## src/rtl/seq_det_pkg.sv

```systemverilog
// Shared defaults and width helper for the parameterised serial sequence detector.
package seq_det_pkg;

  localparam int unsigned DEF_PAT_W   = 4;
  localparam int unsigned DEF_CNT_W   = 8;
  localparam logic [3:0]  DEF_PAT_RST = 4'b1011;

  // Width of the prefix-length output; never narrower than one bit.
  function automatic int unsigned state_w(input int unsigned pat_w);
    return ($clog2(pat_w) < 1) ? 1 : $clog2(pat_w);
  endfunction

endpackage

```

## src/rtl/seq_prefix_match.sv

```systemverilog
// Combinational longest-prefix finder: how many of the newest history bits
// already match the start of the pattern.
module seq_prefix_match
  import seq_det_pkg::*;
#(
  parameter int unsigned PAT_W = DEF_PAT_W,
  parameter int unsigned SW    = state_w(DEF_PAT_W)
) (
  input  logic [PAT_W-2:0] hist,
  input  logic [SW-1:0]    fill,
  input  logic [PAT_W-1:0] pat,
  output logic [SW-1:0]    state
);

  logic [PAT_W-2:0] mask;
  logic [PAT_W-2:0] pat_top;

  // Ascending scan so the largest matching length wins.
  always_comb begin
    state   = '0;
    mask    = '0;
    pat_top = '0;
    for (int unsigned k = 1; k < PAT_W; k++) begin
      mask    = {(PAT_W-1){1'b1}} >> (PAT_W - 1 - k);
      pat_top = (PAT_W-1)'(pat >> (PAT_W - k));
      if ((fill >= SW'(k)) && ((hist & mask) == (pat_top & mask))) begin
        state = SW'(k);
      end
    end
  end

endmodule

```

## src/rtl/param_seq_detector.sv

```systemverilog
// Serial pattern detector with runtime-loadable pattern, overlap mode,
// Mealy match flag and saturating match counter.
module param_seq_detector
  import seq_det_pkg::*;
#(
  parameter int unsigned         PAT_W   = DEF_PAT_W,
  parameter int unsigned         CNT_W   = DEF_CNT_W,
  parameter logic [PAT_W-1:0]    PAT_RST = PAT_W'(DEF_PAT_RST)
) (
  input  logic                        clk,
  input  logic                        rst_n,
  input  logic                        in,
  input  logic                        in_valid,
  input  logic                        cfg_load,
  input  logic [PAT_W-1:0]            cfg_pat,
  input  logic                        cfg_overlap,
  input  logic                        cnt_clr,
  output logic                        dec,
  output logic [state_w(PAT_W)-1:0]   state,
  output logic [CNT_W-1:0]            match_cnt
);

  localparam int unsigned      SW       = state_w(PAT_W);
  localparam logic [SW-1:0]    FILL_MAX = SW'(PAT_W - 1);

  logic [PAT_W-1:0] pat_q, pat_d;
  logic             ovl_q, ovl_d;
  logic [PAT_W-2:0] hist_q, hist_d;
  logic [SW-1:0]    fill_q, fill_d;
  logic [CNT_W-1:0] match_cnt_q, match_cnt_d;

  // Gating on rst_n keeps the flag quiet for the whole reset cycle.
  assign dec = rst_n & in_valid & ~cfg_load & (fill_q == FILL_MAX) &
               ({hist_q, in} == pat_q);

  always_comb begin
    pat_d       = pat_q;
    ovl_d       = ovl_q;
    hist_d      = hist_q;
    fill_d      = fill_q;
    match_cnt_d = match_cnt_q;

    if (cfg_load) begin
      pat_d  = cfg_pat;
      ovl_d  = cfg_overlap;
      hist_d = '0;
      fill_d = '0;
    end else if (in_valid) begin
      if (dec && !ovl_q) begin
        hist_d = '0;
        fill_d = '0;
      end else begin
        hist_d = (PAT_W-1)'({hist_q, in});
        if (fill_q != FILL_MAX) fill_d = fill_q + 1'b1;
      end
    end

    if (cnt_clr) begin
      match_cnt_d = '0;
    end else if (dec && (match_cnt_q != '1)) begin
      match_cnt_d = match_cnt_q + 1'b1;
    end
  end

  always_ff @(posedge clk) begin
    if (!rst_n) begin
      pat_q       <= PAT_RST;
      ovl_q       <= 1'b1;
      hist_q      <= '0;
      fill_q      <= '0;
      match_cnt_q <= '0;
    end else begin
      pat_q       <= pat_d;
      ovl_q       <= ovl_d;
      hist_q      <= hist_d;
      fill_q      <= fill_d;
      match_cnt_q <= match_cnt_d;
    end
  end

  seq_prefix_match #(
    .PAT_W (PAT_W),
    .SW    (SW)
  ) u_prefix (
    .hist  (hist_q),
    .fill  (fill_q),
    .pat   (pat_q),
    .state (state)
  );

  assign match_cnt = match_cnt_q;

endmodule

```

## config.mk

```make
export PLATFORM = ihp-sg13g2
export DESIGN_NAME = param_seq_detector
export DESIGN_NICKNAME = d
export VERILOG_FILES = /design/src/rtl/seq_det_pkg.sv /design/src/rtl/seq_prefix_match.sv /design/src/rtl/param_seq_detector.sv
export SDC_FILE = /design/constraint.sdc
export NUM_CORES = 1
export LEC_CHECK = 0
export BUFFER_PORTS_ARGS = -buffer_cell sg13g2_buf_1
export CAP_MARGIN = 0
export CORE_UTILIZATION = 35
export CTS_BUF_LIST = sg13g2_buf_8
export DETAILED_ROUTE_END_ITERATION = 6
export SYNTH_ARGS = -nofsm -noshare
export SYNTH_HDL_FRONTEND = slang
export SYNTH_SLANG_ARGS = --single-unit
export TNS_END_PERCENT = 1
```

## constraint.sdc

```tcl
create_clock -name clk -period 1.3 [get_ports clk]
set_input_delay 0.13 -clock clk [delete_from_list [all_inputs] [get_ports clk]]
set_output_delay 0.13 -clock clk [all_outputs]
set_load 0.05 [all_outputs]
```

### After elaboration in Yosys (flattened, before gate mapping)

Cells that the tools add are included.
Widths: inputs -> output; s select.

| word-level totals | value |
|---|---|
| output and inout port bits | 11 |
| input bits | 11 |
| logic and storage cells | 39 |
| register bits | 18 |

| operators by class | value |
|---|---|
| order comparisons | 3 |
| add/sub/neg operators | 2 |
| reductions and logical operators | 10 |
| muxes and demuxes | 6 |
| bitwise operators | 6 |
| equality and inequality tests | 7 |

Operators with widths:

| operator | count |
|---|---|
| $add 8x1->8 const B | 1 |
| $mux 2 | 4 |
| $ne 8x8->1 const B | 1 |
| $logic_and 1x1->1 | 5 |
| $and 1x1->1 | 4 |
| $eq 4x4->1 | 1 |
| $ge 2x2->1 const B | 2 |
| $reduce_or 2->1 | 2 |
| $eq 3x3->1 | 1 |
| $mux 3 | 1 |
| $add 2x1->2 const B | 1 |
| $eq 2x2->1 | 1 |
| $eq 2x2->1 const B | 1 |
| $ge 2x1->1 const B | 1 |
| $ne 2x2->1 const B | 1 |
| $not 1->1 | 2 |
| $reduce_and 2->1 | 1 |
| $reduce_bool 2->1 | 1 |
| $eq 1x1->1 | 1 |
| $logic_not 1->1 | 1 |
| $mux 1 | 1 |

### Depth between registers and ports, before layout

Gate-level depths: netlist of the first run.

| logic depth | value |
|---|---|
| depth in word-level cells | 7 |
| gate-level depth with buffers | 6 |
| gate-level depth less buffers | 4 |

### Modules after synthesis

Synthesis of the first run repeated with hierarchy kept, for this count alone.

| second synthesis, totals | value |
|---|---|
| cells, all modules | 111 |
| area total of the unflattened synthesis | 1,832.5 sq um |

Modules (own cells, without submodules):

| module | times used | seq. area each (sq um) | area an instance (sq um) | cells an instance |
|---|---|---|---|---|
| param_seq_detector | 1 | 881.8 | 1,654.7 | 95 |
| seq_prefix_match | 1 | 0.0 | 177.8 | 16 |

### Least setup slack after synthesis of the first run

No wires, ideal clock.

| path | value |
|---|---|
| path kind | register to register |
| start | reg hist_q[1] |
| end | reg match_cnt_q[6] (netlist: match_cnt[6]) |
| setup slack | 0.144 ns |
| setup time | 0.137 ns |
| required time | 1.163 ns |
| clock period less this slack | 1.156 ns |
| cell stages (with the launch flop) | 6 |
| arrival time | 1.019 ns |
| path buffers | 1 |
| cell sequence | dfrbpq_1 xor2_1 nor4_2 buf_8 and2_1 a221oi_1 |

| between the ends | value |
|---|---|
| longest elaborated chain between the ends | 3 |

Ends and longest elaborated chain:

| item | RTL line | text |
|---|---|---|
| start, declared | param_seq_detector.sv:28 | `logic [PAT_W-2:0] hist_q, hist_d;` |
| start signal, assigned | param_seq_detector.sv:75 | `hist_q <= hist_d;` |
| $eq 4x4->1 | param_seq_detector.sv:34 | `({hist_q, in} == pat_q);` |
| $and 1x1->1 | param_seq_detector.sv:33 | `assign dec = rst_n & in_valid & ~cfg_load & (fill_q == FILL_MAX) &` |
| via dec | param_seq_detector.sv:18 | `output logic dec,` |
| $logic_and 1x1->1 | param_seq_detector.sv:60 | `end else if (dec && (match_cnt_q != '1)) begin` |
| end signal, assigned | param_seq_detector.sv:77 | `match_cnt_q <= match_cnt_d;` |
| end, declared | param_seq_detector.sv:30 | `logic [CNT_W-1:0] match_cnt_q, match_cnt_d;` |

The timed path passes the listed nets, and every way through them passes these cells.
A chain may end at the register's enable or synchronous reset.

### Worst setup path after layout of the first run

| path | value |
|---|---|
| start | reg hist_q[1] |
| end | out dec |

| between the ends | value |
|---|---|
| longest elaborated chain between the ends | 2 |

Ends and longest elaborated chain:

| item | RTL line |
|---|---|
| $eq 4x4->1 | param_seq_detector.sv:34 |
| $and 1x1->1 | param_seq_detector.sv:33 |
| end, declared | param_seq_detector.sv:18 |

Every way passes these cells.

==> results_dict.tcl, run 1 <==
set metrics [dict create \
    fp.dieW_um 109.8 \
    num_rows 19 \
    hpwl_um 2613 \
    cts_tree "built" \
    io_pins 22 \
    maxCapViolCount 0 \
    drc 0 \
    synthTopCellsByArea "dfrbpq_1 45%, nand3_1 6.9%, mux2_1 5.6%" \
    post_cts.repair.setup_buffers 0 \
    worstSkewPairLatency_ns 0.14 \
    finalCritPeriodShare_pct 92.75 \
    vias 913 \
    p_leak_nw 196.2 \
    root_buffer "buf_8" \
    synth_comb_area_leader "simple AND/OR/NAND/NOR gates" \
    crit_type "register to primary output" \
    dieArea_um2 12060 \
    cts_buffers 5 \
    antenna_found_initial 0 \
    grt_setup_unrepaired "no" \
    grt.total_usage_pct 4.133 \
    coreArea_um2 5343 \
    ys.flop_type "dfrbpq_1" \
    grt_use_metal4_pct 0 \
    gp_congestion 0.4725 \
    critPathRequiredTime_ns 1.17 \
    first_global_vias 973 \
    setup_viol_count_final 0 \
    first_pass_iters 4 \
    clockBufferDepth 2 \
    status "finished, final reports clean" \
    timing.setup.tns_ns 0 \
    yosys-top-cells-count "18 x dfrbpq_1, 15 x nand3_1, 7 x and2_1, 7 x nand2b_1" \
    wire_per_inst_um 19.87 \
    drv_fanout 0 \
    fp.dieH_um 109.8 \
    syn_inst 117 \
    synth.area.mux_share_pct 5.556 \
    start_util_pct 36.67 \
    vias_per_cell 5.500 \
    ys_ff_latch 18 \
    yosysMostFrequentCell "dfrbpq_1" \
    timing.fmax_mhz 829.3 \
    p_total_w 0.001268 \
    grt_pass1_wl_um 5558 \
    ff2ff_setup_slack_ns 0.18 \
    cp_max_fo 8 \
    seq_area_frac_synth_pct 45.00 \
    yosysTopAreaCell "dfrbpq_1" \
    maxSlewViolCount 0 \
    ys_types 27 \
    hold_viol 0 \
    synth_compound_area_share_pct 7.222 \
    yosysWarningCount 1 \
    postPlaceCellArea_um2 2208 \
    ctsHoldBuffers 0 \
    syn_area_um2 1960 \
    powerDensity_nw_per_um2 539.8 \
    fillCellCount 339 \
    finalNetCount 177 \
    area_growth_pct 19.91 \
    drive_above_1_share_pct 7.229 \
    drt_wl_total_um 3299 \
    timing.slew.headroom_pct 91.19 \
    diodes 0 \
    cts_sinks 18 \
    port_buffers 21 \
    start_kind "register" \
    synthSimpleGateAreaFrac_pct 31.30 \
    min_period_ns 1.206 \
    htree_levels 2 \
    taps 0 \
    peakVddDrop_uv 3946 \
    hp-class "input pin to register" \
    drt_iter0_drc 39 \
    synthXorXnorAreaFrac_pct 4.444 \
    use_metal3_pct 6.627 \
    grt_overflow 0 \
    grtUsagemetal2_pct 10.39 \
    worst_ep_arrival_time_ns 1.08 \
    worst_pin_slew_ns 0.2208 \
    cts.clk_slew.worst_paths_ns 0.02 \
    synth_top_area_share_pct 45.00 \
    ant_nets 0 \
    crit_path_end_kind "primary output" \
    design_area_um2 2350 \
    finalClockSkew_ns 0.001519 \
    grt_max_degree 9 \
    top_usage_layer "Metal2" \
    syn_avg_cell_area_um2 16.75 \
]
metrics by stage:
stage	worst slack [ns]	instances	utilization, %	hold WS [ns]
5_1_grt	0.008181	166	43.97	0.1855
3_3_place_gp	0.1774	159	41.32	0.3050
4_1_cts	0.01078	166	43.80	0.1783
2_1_floorplan	0.1443	134	-	0.2427
6_report	0.09422	166	43.97	0.1808
3_5_place_dp	0.1280	159	41.32	0.3113
critical path: stages (launching register included):
cell      delay, ns
dfrbpq_1       0.22
xor2_1         0.13
nor4_2         0.18
buf_4          0.15
and2_1         0.10
buf_2          0.15
registers in the layout (all words and copies together) (netlist names):
register / cells
pat_q: 4
hist_q: 3
fill_q: 2
ovl_q: 1
match_cnt: 8
where the power goes:
| group | switching (W) | internal, W |
|---|---|---|
| combinational | 0.0000368 | 0.0000288 |
| clock | 0.000150 | 0.000287 |
| sequential | 0.00000914 | 0.000756 |
repair_timing:
action,CTS,global route
gates resized for setup,2,3
cloned,0,0
setup endpoints to repair,2,3
final cells by class:
type | instances | area, um2 | area share, %
inverter | 5 | 27.22 | 1.158
sequential | 18 | 881.8 | 37.53
tie | 18 | 130.6 | 5.560
clock buffer | 5 | 117.9 | 5.019
clock inverter | 2 | 10.89 | 0.4633
multi-input combinational | 88 | 950.7 | 40.46
timing repair buffer | 30 | 230.4 | 9.807
placed cells by master, fill, tap and decap left out:
cell / count
nor2_1: 5
and4_1: 3
nand3b_1: 5
mux2_1: 6
buf_2: 3
inv_1: 7
nor3_1: 1
dfrbpq_1: 18
and2_1: 7
nor4_2: 1
nand4_1: 3
nand2_1: 6
nand2b_1: 7
or2_2: 2
o21ai_1: 6
xnor2_1: 3
xor2_1: 3
a221oi_1: 2
nand3_1: 15
buf_1: 26
nor2b_1: 2
and3_1: 4
a21oi_1: 5
buf_8: 5
a21o_1: 1
buf_4: 1
tiehi: 18
or2_1: 1
kinds of logic after synthesis:
logic type	Yosys count
AOI/OAI and AO/OA	14
xor gates and xnor gates	6
buffers and inverters	10
DFF	18
muxes	6
other	1
and+or+nand+nor	62
routing by layer:
metal   vias to the layer above  routed length (um)
Metal1                      505                   -
Metal2                      394                1839
Metal5                        -                   0
Metal3                       14                1416
Metal4                        0                  44
path summary, 6_finish.rpt:
kind | endpoint | cells after the start | startpoint
min reg2reg | hist_q[2] | 2 | hist_q[2]
max | dec | 5 | hist_q[1]
min | ovl_q | 3 | cfg_overlap
max reg2reg | hist_q[1] | 5 | hist_q[1]
Note: power is estimated with default switching activity, not from simulation.
==> inputs of run 2 (changes only) <==
MAX_ROUTING_LAYER = Metal4   (was not set)
==> run 2 against run 1 <==
  * Clock skew about the same
  * Utilization unchanged
  * Fmax up 0.14%
  * Critical path type unchanged
  * Critical endpoint unchanged
  * Critical path depth unchanged
  * Largest cell class unchanged
  * Design area unchanged
  * Sequential cell count unchanged
  * Register-to-register slack about the same
==> results_dict.tcl, run 2 (synthesis results as in run 1) <==
set metrics [dict create \
    diodes 0 \
    worstSkewPairLatency_ns 0.14 \
    final_common_cell "buf_1" \
    ctsHoldBuffers 0 \
    cts_sinks 18 \
    cts.repair.resized 2 \
    drv_fanout 0 \
    timing.slew.headroom_pct 91.19 \
    cts.clk_slew.worst_paths_ns 0.02 \
    post_cts.repair.setup_buffers 0 \
    finalClockSkew_ns 0.001535 \
    vias_per_cell 5.404 \
    worst_pin_slew_ns 0.2208 \
    design_area_um2 2350 \
    vias 897 \
    start_kind "register" \
    ant_nets 0 \
    hp-class "input pin to register" \
    drc 0 \
    htree_levels 2 \
    wire_per_inst_um 19.93 \
    first_global_vias 986 \
    drt_iter0_drc 35 \
    drive_above_1_share_pct 7.229 \
    finalNetCount 177 \
    gp_congestion 0.5882 \
    powerDensity_nw_per_um2 539.3 \
    grt_overflow 0 \
    maxCapViolCount 0 \
    taps 0 \
    fillCellCount 339 \
    area_growth_pct 19.91 \
    cp_max_fo 8 \
    grt_pass1_wl_um 5551 \
    whs_ns 0.1807 \
    hold_viol 0 \
    coreArea_um2 5343 \
    port_buffers 21 \
    status "finished, final reports clean" \
    timing.fmax_mhz 830.5 \
    maxSlewViolCount 0 \
    layout_common_cells "26 x buf_1, 18 x dfrbpq_1, 18 x tiehi, 15 x nand3_1" \
    fp.dieH_um 109.8 \
    drt_wl_total_um 3308 \
    num_rows 19 \
    p_leak_nw 196.2 \
    crit_type "register to primary output" \
    dieArea_um2 12060 \
    finalCritPeriodShare_pct 92.62 \
    finalCoreUtilization_pct 43.97 \
    ff2ff_setup_slack_ns 0.19 \
    antenna_found_initial 0 \
    timing.setup.tns_ns 0 \
    critPathRequiredTime_ns 1.17 \
    io_pins 22 \
    min_period_ns 1.204 \
    setup_viol_count_final 0 \
    wl_metal3_um 1395 \
    largest_reg_flops 8 \
    crit_path_end_kind "primary output" \
    cts_buffers 5 \
    hpwl_um 2613 \
    worst_ep_arrival_time_ns 1.07 \
    dr_wl_metal4_um 23 \
    grt.total_usage_pct 5.773 \
    pre_cts_slack_ns 0.1280 \
    start_util_pct 36.67 \
    peakVddDrop_uv 3952 \
    finalWorstSetupSlack_ns 0.09593 \
    cts_tree "built" \
    grt_setup_unrepaired "no" \
    wl_metal2_um 1889 \
    grt_max_degree 9 \
    fp.dieW_um 109.8 \
    root_buffer "buf_8" \
    clockBufferDepth 2 \
    postPlaceCellArea_um2 2208 \
    first_pass_iters 4 \
]
[run 2: final timing paths]
| check | startpoint | to | depth (start not counted) |
|---|---|---|---|
| worst max register to register | hist_q[1] | hist_q[1] | 5 |
| worst min-delay path | cfg_overlap | ovl_q | 3 |
| worst max-delay path | hist_q[1] | dec | 5 |
| worst min register to register | hist_q[2] | hist_q[2] | 2 |
[run 2: worst max-delay path: stages (launching register included)]
cell and delay, ns:
dfrbpq_1 0.22, xor2_1 0.13, nor4_2 0.18, buf_4 0.16, and2_1 0.10, buf_2 0.15
[run 2: metal layers]
layer   vias up  GRT usage, %  part of all wire [%]
Metal5        -             -                     0
Metal4        0             0                  0.70
Metal2      386         10.39                    57
Metal3        6         6.627                    42
Metal1      505             -                     -
[run 2: power by group]
group           total, W  internal [W]  switching (W)
logic          0.0000657     0.0000288      0.0000369
clock network   0.000436      0.000287       0.000149
registers       0.000765      0.000756     0.00000939
[run 2: cell type report]
type                            instances  area (um2)  share of cell area [%]
Clock buffer                            5       117.9                   5.019
Clock inverter                          2       10.89                  0.4633
Inverter                                5       27.22                   1.158
Multi-Input combinational cell         88       950.7                   40.46
Sequential cell                        18       881.8                   37.53
Tie cell                               18       130.6                   5.560
Timing Repair Buffer                   30       230.4                   9.807
[run 2: stage by stage]
stage / std cells / power, W
floorplan: 134 / 0.0008216
global placement: 159 / 0.0008334
detailed placement: 159 / 0.0008355
CTS: 166 / 0.001281
global route: 166 / 0.001314
finish: 166 / 0.001267
